$ cat src/rtl/cmod_s7_btn.sv
// Push-button front end: per-button 2-flop synchronizer, debounce, and
// registered press/release/long-press strobes.

module cmod_s7_btn_ch #(
    parameter int DB_CYC   = 10,
    parameter int HOLD_CYC = 50
) (
    input  logic clk,
    input  logic rst,
    input  logic btn_i,
    output logic btn_o,
    output logic press_o,
    output logic release_o,
    output logic hold_o
);
    localparam int DW = $clog2(DB_CYC);
    localparam int HW = $clog2(HOLD_CYC + 1);
    localparam logic [DW-1:0] DB_LAST   = DW'(DB_CYC - 1);
    localparam logic [HW-1:0] HOLD_MAX  = HW'(HOLD_CYC);
    localparam logic [HW-1:0] HOLD_LAST = HW'(HOLD_CYC - 1);

    logic          sync1_q, sync2_q;
    logic [DW-1:0] db_cnt_q, db_cnt_d;
    logic [HW-1:0] hold_cnt_q, hold_cnt_d;
    logic          btn_q, btn_d;
    logic          press_q, press_d;
    logic          release_q, release_d;
    logic          hold_q, hold_d;

    always_comb begin
        db_cnt_d  = '0;
        btn_d     = btn_q;
        press_d   = 1'b0;
        release_d = 1'b0;
        if (sync2_q != btn_q) begin
            if (db_cnt_q == DB_LAST) begin
                btn_d     = ~btn_q;
                press_d   = ~btn_q;
                release_d = btn_q;
            end else begin
                db_cnt_d = db_cnt_q + 1'b1;
            end
        end

        // Counting only while the level is 1 now and next cycle: this clears
        // on the rising edge and abandons a hold that coincides with release.
        hold_cnt_d = '0;
        hold_d     = 1'b0;
        if (btn_q && btn_d) begin
            if (hold_cnt_q != HOLD_MAX) begin
                hold_cnt_d = hold_cnt_q + 1'b1;
                hold_d     = (hold_cnt_q == HOLD_LAST);
            end else begin
                hold_cnt_d = hold_cnt_q;
            end
        end
    end

    always_ff @(posedge clk or posedge rst) begin
        if (rst) begin
            sync1_q    <= 1'b0;
            sync2_q    <= 1'b0;
            db_cnt_q   <= '0;
            hold_cnt_q <= '0;
            btn_q      <= 1'b0;
            press_q    <= 1'b0;
            release_q  <= 1'b0;
            hold_q     <= 1'b0;
        end else begin
            sync1_q    <= btn_i;
            sync2_q    <= sync1_q;
            db_cnt_q   <= db_cnt_d;
            hold_cnt_q <= hold_cnt_d;
            btn_q      <= btn_d;
            press_q    <= press_d;
            release_q  <= release_d;
            hold_q     <= hold_d;
        end
    end

    assign btn_o     = btn_q;
    assign press_o   = press_q;
    assign release_o = release_q;
    assign hold_o    = hold_q;
endmodule

module cmod_s7_btn #(
    parameter int CLK_FREQ    = 12_000_000,
    parameter int DEBOUNCE_MS = 10,
    parameter int HOLD_MS     = 1000,
    parameter int NUM_BTN     = 2
) (
    input  logic               clk,
    input  logic               rst,
    input  logic [NUM_BTN-1:0] btn_i,
    output logic [NUM_BTN-1:0] btn_o,
    output logic [NUM_BTN-1:0] press_o,
    output logic [NUM_BTN-1:0] release_o,
    output logic [NUM_BTN-1:0] hold_o
);
    localparam int DEBOUNCE_CYC = CLK_FREQ / 1000 * DEBOUNCE_MS;
    localparam int HOLD_CYC     = CLK_FREQ / 1000 * HOLD_MS;

    for (genvar g = 0; g < NUM_BTN; g++) begin : g_ch
        cmod_s7_btn_ch #(
            .DB_CYC  (DEBOUNCE_CYC),
            .HOLD_CYC(HOLD_CYC)
        ) u_ch (
            .clk      (clk),
            .rst      (rst),
            .btn_i    (btn_i[g]),
            .btn_o    (btn_o[g]),
            .press_o  (press_o[g]),
            .release_o(release_o[g]),
            .hold_o   (hold_o[g])
        );
    end
endmodule

$ cat config.mk
export PLATFORM = ihp-sg13g2
export DESIGN_NAME = cmod_s7_btn
export DESIGN_NICKNAME = d
export VERILOG_FILES = /design/src/rtl/cmod_s7_btn.sv
export SDC_FILE = /design/constraint.sdc
export NUM_CORES = 1
export LEC_CHECK = 0
export BUFFER_PORTS_ARGS = -buffer_cell sg13g2_buf_4
export CORE_ASPECT_RATIO = 1.4
export CORE_MARGIN = 20
export CORE_UTILIZATION = 40
export CTS_CLUSTER_DIAMETER = 150
export DETAILED_ROUTE_END_ITERATION = 7
export HOLD_SLACK_MARGIN = 0.05
export SYNTH_ARGS = -nofsm -noshare
export SYNTH_HDL_FRONTEND = slang
export SYNTH_SLANG_ARGS = --single-unit
$ cat constraint.sdc
create_clock -name clk -period 4.6 [get_ports clk]
set_input_delay 0.92 -clock clk [delete_from_list [all_inputs] [get_ports clk]]
set_output_delay 0.92 -clock clk [all_outputs]
set_load 0.02 [all_outputs]
== After elaboration in Yosys (flattened, before gate mapping) ==
Index checks and enable logic that the tools add are counted.
Operators by class
  reductions and logical operators: 2
  bitwise operators: 2
  $add $sub $neg: 4
  eq/ne operators: 10
  multiplexer cells: 24
Operators with widths (count)
  $mux 24: 4
  $mux 17: 4
  $add 24x1->24 const B: 2
  $eq 24x24->1 const B: 2
  $ne 24x24->1 const B: 2
  $add 17x1->17 const B: 2
  $eq 17x17->1 const B: 2
  $mux 1: 16
  $ne 2x2->1 const B: 2
  $logic_and 1x1->1: 2
  $ne 1x1->1: 2
  $not 1->1: 2
Storage, ports and cells
  logic and storage cells: 58
  bits in registers: 94

== Longest topological paths before layout ==
Gate-level depths: netlist of the first run.
  depth after elaboration: 5
  depth in mapped cells: 9
  mapped depth without buffers: 5

== By module ==
Synthesis of the first run repeated with hierarchy kept, for this count alone.
Second synthesis, totals
  cell total of the unflattened synthesis: 442
  area total of the unflattened synthesis: 8085.0 um2
By module, submodules not included
  cmod_s7_btn_ch: seq. area each 2302.5 um2, cells an instance 221, area an instance 4042.5 um2, times used 2

== Least setup slack after synthesis of the first run ==
OpenSTA, ideal clock, no wires.
  path type: reg-to-output
  start: register g_ch[1].u_ch.btn_q
  end: output btn_o[1]
  arrival: 0.339 ns
  cell stages (with the launch flop): 2
  required time: 3.680 ns
  path slack: 3.341 ns
  cell sequence: dfrbpq_1 > buf_1
RTL lines
  from (decl): RTL line 25  | logic btn_q, btn_d;
  from (signal assigned): RTL line 74  | btn_q <= btn_d;
  to (decl): RTL line 96  | output logic [NUM_BTN-1:0] btn_o,
No word-level cell between the ends.

== Worst setup path after layout of the first run ==
  start: register g_ch[1].u_ch.db_cnt_q[0]
  end: register g_ch[1].u_ch.hold_cnt_q[7]
Between the ends
  word-level cells in the longest chain between the ends: 5
  elaborated cells on any way between the ends: 6
  classes of those cells: eq/ne: 2; mux: 3; reduce/logical: 1
RTL lines
  from (decl): RTL line 23  | logic [DW-1:0] db_cnt_q, db_cnt_d;
  from (signal assigned): RTL line 72  | db_cnt_q <= db_cnt_d;
  $eq 17x17->1 *: RTL line 36  | if (db_cnt_q == DB_LAST) begin
  $mux 1 *: RTL line 36
  $mux 1 *: RTL line 35  | if (sync2_q != btn_q) begin
  $logic_and 1x1->1 *: RTL line 49  | if (btn_q && btn_d) begin
  $ne 2x2->1 (no source line) / $mux 24 (equally long branches)
  to (signal assigned): RTL line 73  | hold_cnt_q <= hold_cnt_d;
  to (decl): RTL line 24  | logic [HW-1:0] hold_cnt_q, hold_cnt_d;
Every way passes the cells marked *; elsewhere a longest branch is shown, timed or not.
A chain may end at the register's enable or synchronous reset.

==> impl_metrics.env, run 1 <==
export IMPL_status="complete, but fails checks"
export IMPL_failed_checks="max-fanout violations"
export IMPL_dp_cells=461
export IMPL_tritoncts="built"
export IMPL_min_delay_start="g_ch[1].u_ch.sync1_q"
export IMPL_share_of_cell_area_taken_by_muxes_after_synthesis=0
export IMPL_first_global_vias=3029
export IMPL_place_hpwl_um=7820
export IMPL_hold_end="g_ch[1].u_ch.sync2_q"
export IMPL_synth_flop_cell="dfrbpq_1"
export IMPL_worst_skew_pair_latency_ns=0.30
export IMPL_syn_avg_cell_area_um2=18.0
export IMPL_dominant_combinational_cell_family_by_area_after_synthesis="simple AND/OR/NAND/NOR gates"
export IMPL_clkSlewWorstSetupHoldPaths_ns=0.03
export IMPL_critPathLaunchType="flip-flop"
export IMPL_finalSetupViolCount=0
export IMPL_worstSetupPathType="flip-flop to flip-flop"
export IMPL_avgViaCountPerCell=6.26
export IMPL_grt_antenna_before_repair=0
export IMPL_worstMarginPinSlew_ns=0.327
export IMPL_synth_compound_gate_area_share=0.0115
export IMPL_slew_viol_final=0
export IMPL_pin_count_of_the_biggest_net_entering_global_routing=17
export IMPL_drt_pre_antenna_iters=4
export IMPL_route_detailed_drc=0
export IMPL_post_cts_setup_buffers=0
export IMPL_placeableCoreArea_um2=20300
export IMPL_post_cts_resized=0
export IMPL_worst_ep_required_time_ns=4.77
export IMPL_min_period_over_period=0.446
export IMPL_yosysUniqueCellTypes=26
export IMPL_synth_cells=464
export IMPL_globalplace_congestion=0.477
export IMPL_dieWidth_um=162
export IMPL_gr_total_overflow=0
export IMPL_critPathMaxFanout=8
export IMPL_netlist_top_cell_by_area="dfrbpq_1"
export IMPL_synth_top_cells_by_count="94 x dfrbpq_1, 90 x nor2_1, 45 x xor2_1"
export IMPL_yosys_area_share_simple=0.239
export IMPL_ys_seq_area_frac=0.552
export IMPL_postLayoutCellArea_um2=9020
export IMPL_htreeDepth=4
export IMPL_min_delay_path_depth=0
export IMPL_floorplan_die_height_um=211
export IMPL_drv_cap=0
export IMPL_postRouteAntennaNets=0
export IMPL_taps=0
export IMPL_rsz0062_at_grt="false"
export IMPL_setup_slack_reg_to_reg_ns=2.55
export IMPL_crit_reg2reg_launch="g_ch[1].u_ch.db_cnt_q[0]"
export IMPL_post_cts_hold_buffer_count=0
export IMPL_root_buffer="buf_8"
export IMPL_cts_buffers_inserted=17
export IMPL_timing_clock_skew_ns=0.00563
export IMPL_final_cell_count_no_fill=480
export IMPL_layout_drive_gt1_share=0.0750
export IMPL_drt_iter0_drc=83
export IMPL_via_count=3003
export IMPL_num_io_pins=12
export IMPL_detailed_place_area_um2=8260
export IMPL_synth_xor_area_frac=0.132
export IMPL_global_route_wire_length_before_repair_um=18400
export IMPL_dieArea_um2=34200
export IMPL_area_growth_synth_to_final_pct=8.02
export IMPL_post_route_min_period_ns=2.05
export IMPL_reg2reg_to="g_ch[1].u_ch.hold_cnt_q[7]"
export IMPL_synth_warnings=1
export IMPL_max_fanout_violation_count=1
export IMPL_yosys_area_top_type_share=0.552
export IMPL_clock_tree_buffer_depth=2
export IMPL_layout_nets=484
export IMPL_finalHoldViolations=0
export IMPL_worst_slew_margin_rel=0.870
export IMPL_design_power_total_mw=1.89
export IMPL_grt_usage=0.0468
export IMPL_ff2ff_path_depth=7
export IMPL_clock_fmax_ghz=0.488
export IMPL_totalNegativeSetupSlack_ns=0
export IMPL_worst_ep_arrival_time_ns=2.22
export IMPL_tritoncts_num_sinks=94
export IMPL_power_per_cell_area_nw_per_um2=210
export IMPL_initial_utilization=0.412
export IMPL_wl_um=10800
export IMPL_synth_seq_cells=94
export IMPL_setup_worst_path_end_class="flip-flop"
export IMPL_class_of_the_worst_hold_path="flip-flop to flip-flop"
export IMPL_rows=44
export IMPL_port_buffers=11
export IMPL_yosys_cell_count_top_type="dfrbpq_1"
export IMPL_wire_length_per_cell_after_detailed_routing_um=22.5
export IMPL_n_antenna_cell=0
export IMPL_area_of_the_mapped_netlist_um2=8350
export IMPL_leakagePower_nw=751
export IMPL_synth_area_leaders="dfrbpq_1 55%, nor2_1 7.8%, xor2_1 7.8%, xnor2_1 5.4%, nand4_1 4.4%"
export IMPL_net_count_after_synthesis=468
export IMPL_ir_worst_vdd_v=0.00140
==> sequential cells by signal, summed over array words and instances, names as in the netlist <==
signal / cells
g_ch.u_ch.hold_cnt_q: 48
g_ch.u_ch.press_o: 2
g_ch.u_ch.release_o: 2
g_ch.u_ch.db_cnt_q: 34
g_ch.u_ch.sync1_q: 2
g_ch.u_ch.btn_o: 2
g_ch.u_ch.hold_o: 2
g_ch.u_ch.sync2_q: 2
==> where the power goes <==
part           switching (mW)  internal, mW
Clock                   0.236         0.521
Combinational          0.0151       0.00605
Sequential            0.00344          1.11
Total                   0.255          1.64
==> worst max path at each step <==
stage	startpoint	endpoint	cells past startpoint
floorplan	rst	g_ch[0].u_ch.btn_o	1
detailed placement	rst	g_ch[1].u_ch.release_o	7
finish	g_ch[1].u_ch.db_cnt_q[0]	g_ch[1].u_ch.hold_cnt_q[7]	7
CTS	g_ch[1].u_ch.db_cnt_q[0]	g_ch[1].u_ch.hold_cnt_q[2]	7
global placement	rst	g_ch[1].u_ch.db_cnt_q[16]	7
global route	g_ch[1].u_ch.db_cnt_q[0]	g_ch[1].u_ch.hold_cnt_q[3]	7
==> per-layer routing <==
metal | GRT usage | wire length, um | vias up
Metal5 | 0 | 0 | -
Metal4 | 0.000792 | 186 | 0
Metal3 | 0.0668 | 4310 | 30
Metal2 | 0.126 | 6280 | 1348
Metal1 | - | - | 1625
==> cells in the final DEF, fill, tap and decap left out, drive strengths merged <==
master and instances:
dfrbpq 94, nor2 90, buf 52, xor2 45
nand4 34, xnor2 31, nand3 26, inv 25
nand2 25, nor3 13, nor4 11, and2 8
o21ai 7, and4 5, nand2b 4, or3 3
a21oi 3, and3 2, nor2b 2
==> per-stage QoR <==
step	util	hold WS (ns)	setup slack [ns]
4_1_cts	0.445	0.194	2.47
2_1_floorplan	-	0.184	1.85
6_report	0.445	0.193	2.55
5_1_grt	0.445	0.199	2.27
3_5_place_dp	0.407	0.186	2.23
3_3_place_gp	0.407	0.185	2.29
==> cell type report <==
class                   count  area [um2]
multi-input cells         309        3190
repair buffers             35         334
flip-flops and latches     94        4600
clock inverters             2        10.9
clock buffers              17         749
fillers                  1194       11300
inverters                  23         125
==> critical path: stages, from the launching register on <==
cell and delay (ns):
dfrbpq_1 0.22, nand4_1 0.32, nor3_2 0.19, nand4_1 0.34
o21ai_1 0.36, buf_1 0.22, buf_1 0.20, nor2_1 0.07
==> logic make-up after synthesis <==
group | after synthesis
xor+xnor | 76
flops | 94
buf+inv | 61
simple gates | 223
compound gates | 10
No activity file was read; power rests on OpenSTA's default activity.
==> run 2: changes to the inputs <==
==> constraint.sdc (replaced) <==
create_clock -name clk -period 2.1 [get_ports clk]
set_input_delay 0.42 -clock clk [delete_from_list [all_inputs] [get_ports clk]]
set_output_delay 0.42 -clock clk [all_outputs]
set_load 0.02 [all_outputs]
==> impl_metrics.env, run 2 (synthesis results as in run 1) <==
export IMPL_worst_setup_startpoint="g_ch[1].u_ch.db_cnt_q[0]"
export IMPL_detailroute_wirelength_metal3_um=4590
export IMPL_num_io_pins=12
export IMPL_area_growth_synth_to_final_pct=8.26
export IMPL_first_global_vias=3144
export IMPL_timing_clock_skew_ns=0.00834
export IMPL_largest_register_ffs=48
export IMPL_ff2ff_path_depth=6
export IMPL_dr_wl_metal4_um=40
export IMPL_clock_fmax_ghz=0.606
export IMPL_dieWidth_um=162
export IMPL_fin_util=0.446
export IMPL_worst_ep_arrival_time_ns=1.83
export IMPL_worst_ep_required_time_ns=2.28
export IMPL_tritoncts_num_sinks=94
export IMPL_status="complete, but fails checks"
export IMPL_tritoncts="built"
export IMPL_endpoint="g_ch[1].u_ch.hold_cnt_q[22]"
export IMPL_pin_count_of_the_biggest_net_entering_global_routing=17
export IMPL_setup_slack_reg_to_reg_ns=0.45
export IMPL_placeableCoreArea_um2=20300
export IMPL_floorplan_die_height_um=211
export IMPL_drv_cap=0
export IMPL_reg2reg_to="g_ch[1].u_ch.hold_cnt_q[22]"
export IMPL_postRouteAntennaNets=0
export IMPL_globalplace_congestion=0.480
export IMPL_ir_worst_vdd_v=0.00754
export IMPL_taps=0
export IMPL_critPathMaxFanout=8
export IMPL_worst_slew_margin_rel=0.875
export IMPL_final_cell_mix="94 x dfrbpq_1, 90 x nor2_1, 45 x xor2_1"
export IMPL_cts_buffers_inserted=17
export IMPL_min_period_over_period=0.786
export IMPL_post_route_min_period_ns=1.65
export IMPL_route_detailed_drc=0
export IMPL_crit_reg2reg_launch="g_ch[1].u_ch.db_cnt_q[0]"
export IMPL_failed_checks="max-fanout violations"
export IMPL_finalSetupViolCount=0
export IMPL_post_cts_hold_buffer_count=0
export IMPL_clock_tree_buffer_depth=2
export IMPL_wl_um=10700
export IMPL_power_switching_uw=558
export IMPL_clkSlewWorstSetupHoldPaths_ns=0.03
export IMPL_worstSetupPathType="flip-flop to flip-flop"
export IMPL_gr_total_overflow=0
export IMPL_netSwitchingFraction=0.135
export IMPL_dp_cells=463
export IMPL_via_count=2992
export IMPL_metal2_length_um=6040
export IMPL_combinationalPowerShare=0.011
export IMPL_critPathLaunchType="flip-flop"
export IMPL_largest_register="g_ch.u_ch.hold_cnt_q"
export IMPL_wire_length_per_cell_after_detailed_routing_um=22.1
export IMPL_initial_utilization=0.412
export IMPL_global_route_wire_length_before_repair_um=18300
export IMPL_slew_viol_final=0
export IMPL_rsz0062_at_grt="false"
export IMPL_final_cell_count_no_fill=482
export IMPL_internal_power_mw=3.59
export IMPL_root_buffer="buf_8"
export IMPL_share_seq_of_total_power=0.589
export IMPL_post_cts_resized=0
export IMPL_class_of_the_worst_hold_path="flip-flop to flip-flop"
export IMPL_htreeDepth=4
export IMPL_place_hpwl_um=7760
export IMPL_worstMarginPinSlew_ns=0.314
export IMPL_drt_iter0_drc=92
export IMPL_finalHoldViolations=0
export IMPL_avgViaCountPerCell=6.21
export IMPL_most_common_cell_after_layout_fill_and_taps_aside="dfrbpq_1"
export IMPL_post_cts_setup_buffers=0
export IMPL_power_per_cell_area_nw_per_um2=459
export IMPL_layout_nets=486
export IMPL_rows=44
export IMPL_dieArea_um2=34200
export IMPL_biggestRegsByFlops="g_ch.u_ch.hold_cnt_q x48, g_ch.u_ch.db_cnt_q x34"
export IMPL_layout_drive_gt1_share=0.0809
export IMPL_power_frac_clock=0.400
export IMPL_n_antenna_cell=0
export IMPL_worst_skew_pair_latency_ns=0.30
export IMPL_setup_worst_path_end_class="flip-flop"
export IMPL_leakagePower_nw=751
export IMPL_grt_antenna_before_repair=0
export IMPL_totalNegativeSetupSlack_ns=0
export IMPL_port_buffers=11
export IMPL_max_fanout_violation_count=1
export IMPL_grt_usage=0.0464
export IMPL_drt_pre_antenna_iters=4
run 2: cell types whose count changed in the layout (fill, tap and decap cells not counted):
cell	change
inv_1	-1
buf_2	+2
inv_2	+1
run 2: worst max-delay path: stages (launching register included):
cell and delay [ns]:
dfrbpq_1 0.22, nand4_1 0.32, nor3_2 0.19, nand4_1 0.20, o21ai_1 0.30, buf_1 0.23, nor2_1 0.07
run 2: worst min path at each step:
stage | slack [ns] | to | cells past startpoint | from
CTS | 0.19 | g_ch[1].u_ch.sync2_q | 0 | g_ch[1].u_ch.sync1_q
detailed placement | 0.19 | g_ch[0].u_ch.sync2_q | 0 | g_ch[0].u_ch.sync1_q
global route | 0.17 | g_ch[0].u_ch.sync1_q | 1 | btn_i[0]
floorplan | 0.18 | g_ch[0].u_ch.sync2_q | 0 | g_ch[0].u_ch.sync1_q
global placement | 0.18 | g_ch[0].u_ch.sync2_q | 0 | g_ch[0].u_ch.sync1_q
finish | 0.19 | g_ch[0].u_ch.sync2_q | 0 | g_ch[0].u_ch.sync1_q
run 2: per-stage QoR:
stage	instance area, um2	setup slack [ns]	total power [mW]	hold WS, ns
2_1_floorplan	8350	0.651	2.49	0.184
6_report	9040	0.450	4.15	0.193
5_1_grt	9040	0.274	4.25	0.172
3_5_place_dp	8280	0.446	2.51	0.186
3_3_place_gp	8280	0.523	2.51	0.185
4_1_cts	9040	0.443	4.18	0.193
run 2: final cells by class:
class | instances | area, um2
clock inverter | 2 | 10.9
timing repair buffer | 37 | 352
inverter | 23 | 127
sequential | 94 | 4600
fill | 1178 | 11200
multi-input combinational | 309 | 3190
clock buffer | 17 | 749
run 2: layer usage:
layer / track usage / part of all wire / vias up
Metal1: - / - / 1637
Metal2: 0.119 / 0.57 / 1341
Metal3: 0.0718 / 0.43 / 14
Metal4: 0 / 0.0037 / 0
Metal5: 0 / 0 / -
run 2: power by group through the flow:
stage	registers, mW	logic, mW	clock network (mW)
5_1_grt	2.44	0.0537	1.76
4_1_cts	2.44	0.0489	1.69
6_report	2.44	0.0475	1.66
3_3_place_gp	2.46	0.0472	0
2_1_floorplan	2.46	0.0306	0
3_5_place_dp	2.46	0.0483	0
==> run 3: changes to the inputs <==
==> constraint.sdc (replaced) <==
create_clock -name clk -period 1.7 [get_ports clk]
set_input_delay 0.34 -clock clk [delete_from_list [all_inputs] [get_ports clk]]
set_output_delay 0.34 -clock clk [all_outputs]
set_load 0.02 [all_outputs]
==> impl_metrics.env, run 3 (synthesis results as in run 1) <==
export IMPL_wire_length_per_cell_after_detailed_routing_um=21.9
export IMPL_place_hpwl_um=7870
export IMPL_area_growth_synth_to_final_pct=8.72
export IMPL_layout_nets=491
export IMPL_placeableCoreArea_um2=20300
export IMPL_cp_cell_sequence="nand4_1 > buf_1 > nor3_2 > nand4_1 > or3_1 > a21oi_2"
export IMPL_largest_register_ffs=48
export IMPL_taps=0
export IMPL_status="complete, but fails checks"
export IMPL_worstMarginPinSlew_ns=0.296
export IMPL_initial_utilization=0.412
export IMPL_post_cts_setup_buffers=0
export IMPL_grt_antenna_before_repair=0
export IMPL_rows=44
export IMPL_avgViaCountPerCell=6.25
export IMPL_num_io_pins=12
export IMPL_min_delay_path_depth=1
export IMPL_post_cts_hold_buffer_count=0
export IMPL_fin_util=0.447
export IMPL_ff2ff_path_depth=6
export IMPL_clock_fmax_ghz=0.694
export IMPL_critPathMaxStageDelay_ns=0.27
export IMPL_power_per_cell_area_nw_per_um2=564
export IMPL_totalNegativeSetupSlack_ns=0
export IMPL_htreeDepth=4
export IMPL_postRouteAntennaNets=0
export IMPL_globalplace_congestion=0.477
export IMPL_n_antenna_cell=0
export IMPL_floorplan_die_height_um=211
export IMPL_setup_slack_reg_to_reg_ns=0.26
export IMPL_setup_worst_path_end_class="flip-flop"
export IMPL_rsz0062_at_grt="false"
export IMPL_worstSetupPathType="flip-flop to flip-flop"
export IMPL_fillers=1180
export IMPL_post_route_min_period_ns=1.44
export IMPL_global_route_wire_length_before_repair_um=18400
export IMPL_worst_slew_margin_rel=0.882
export IMPL_leakagePower_nw=748
export IMPL_critPathLaunchType="flip-flop"
export IMPL_gr_total_overflow=0
export IMPL_ir_worst_vdd_v=0.00880
export IMPL_final_cell_mix="94 x dfrbpq_1, 90 x nor2_1, 45 x xor2_1"
export IMPL_first_global_vias=3167
export IMPL_min_period_over_period=0.848
export IMPL_finalSetupViolCount=0
export IMPL_ff_latch_area_um2=4600
export IMPL_root_buffer="buf_8"
export IMPL_drv_cap=0
export IMPL_finalHoldViolations=0
export IMPL_layout_drive_gt1_share=0.0821
export IMPL_reg2reg_to="g_ch[0].u_ch.db_cnt_q[16]"
export IMPL_largest_register="g_ch.u_ch.hold_cnt_q"
export IMPL_tritoncts="built"
export IMPL_grt_usage=0.0462
export IMPL_hold_end="g_ch[1].u_ch.sync1_q"
export IMPL_clock_tree_buffer_depth=2
export IMPL_port_buffers=11
export IMPL_max_fanout_violation_count=1
export IMPL_wl_um=10700
export IMPL_failed_checks="max-fanout violations"
export IMPL_multi_input_area_um2=3190
export IMPL_worst_ep_required_time_ns=1.86
export IMPL_min_delay_start="btn_i[1]"
export IMPL_via_count=3042
export IMPL_cts_buffers_inserted=17
export IMPL_clkSlewWorstSetupHoldPaths_ns=0.03
export IMPL_slew_viol_final=0
export IMPL_pin_count_of_the_biggest_net_entering_global_routing=17
export IMPL_tritoncts_num_sinks=94
export IMPL_critPathMaxFanout=8
export IMPL_dieWidth_um=162
export IMPL_critical_path_top_cell_by_count="nand4_1"
export IMPL_class_of_the_worst_hold_path="primary input to flip-flop"
export IMPL_drt_pre_antenna_iters=4
export IMPL_critPathSlowestCell="nand4_1"
export IMPL_most_common_cell_after_layout_fill_and_taps_aside="dfrbpq_1"
export IMPL_biggestRegsByFlops="g_ch.u_ch.hold_cnt_q x48, g_ch.u_ch.db_cnt_q x34"
export IMPL_dieArea_um2=34200
export IMPL_post_cts_resized=0
export IMPL_crit_reg2reg_launch="g_ch[0].u_ch.db_cnt_q[0]"
export IMPL_timing_clock_skew_ns=0.0102
export IMPL_route_detailed_drc=0
export IMPL_drt_iter0_drc=100
export IMPL_worst_ep_arrival_time_ns=1.61
export IMPL_worst_skew_pair_latency_ns=0.30
run 3: changes by cell type in the layout (fill, tap and decap cells not counted), sizes merged:
cell | before | now
buf | 54 | 59
run 3: area by class of cell:
class | instances | share of cell area
flip-flops and latches | 94 | 0.507
inverters | 23 | 0.0140
clock inverters | 2 | 0.00120
clock buffers | 17 | 0.0826
repair buffers | 42 | 0.0430
multi-input cells | 309 | 0.352
run 3: how the worst max path moves through the flow:
stage | start | endpoint | slack [ns] | cells past startpoint
after floorplan | rst | g_ch[0].u_ch.btn_o | 0.33 | 1
after global placement | g_ch[1].u_ch.db_cnt_q[0] | g_ch[1].u_ch.hold_cnt_q[16] | 0.29 | 6
after detailed placement | g_ch[1].u_ch.db_cnt_q[0] | g_ch[1].u_ch.hold_cnt_q[23] | 0.24 | 6
after CTS | g_ch[1].u_ch.db_cnt_q[0] | g_ch[1].u_ch.hold_cnt_q[23] | 0.22 | 6
after global routing | g_ch[0].u_ch.db_cnt_q[0] | g_ch[0].u_ch.hold_cnt_q[6] | 0.06 | 6
final | g_ch[0].u_ch.db_cnt_q[0] | g_ch[0].u_ch.db_cnt_q[16] | 0.26 | 6
run 3: per-layer routing:
metal,wire [um],GRT usage,vias up
Metal5,2,0,-
Metal2,6090,0.119,1376
Metal3,4440,0.0709,26
Metal4,130,0,2
Metal1,-,-,1638
run 3: report_power, final:
part | total [mW] | switching (mW) | internal [mW]
clock network | 2.04 | 0.634 | 1.41
logic | 0.0602 | 0.0424 | 0.0177
registers | 3.02 | 0.00981 | 3.01
run 3: critical path, delay by kind of cell, from the launching register on:
| kind | cells | cell delay (ns) |
|---|---|---|
| AO/OA/AOI/OAI | 1 | 0.06 |
| buffers and inverters | 1 | 0.15 |
| flip-flops | 1 | 0.23 |
| AND/OR/NAND/NOR | 4 | 0.87 |
run 3: through the flow:
stage | cell area, um2 | hold slack, ns | setup slack (ns) | total power [mW] | std cells
floorplan | 8350 | 0.184 | 0.331 | 3.08 | 464
global placement | 8310 | 0.185 | 0.292 | 3.10 | 468
detailed placement | 8310 | 0.186 | 0.237 | 3.11 | 468
CTS | 9070 | 0.118 | 0.218 | 5.16 | 487
global route | 9070 | 0.0834 | 0.0561 | 5.26 | 487
finish | 9070 | 0.128 | 0.259 | 5.12 | 487
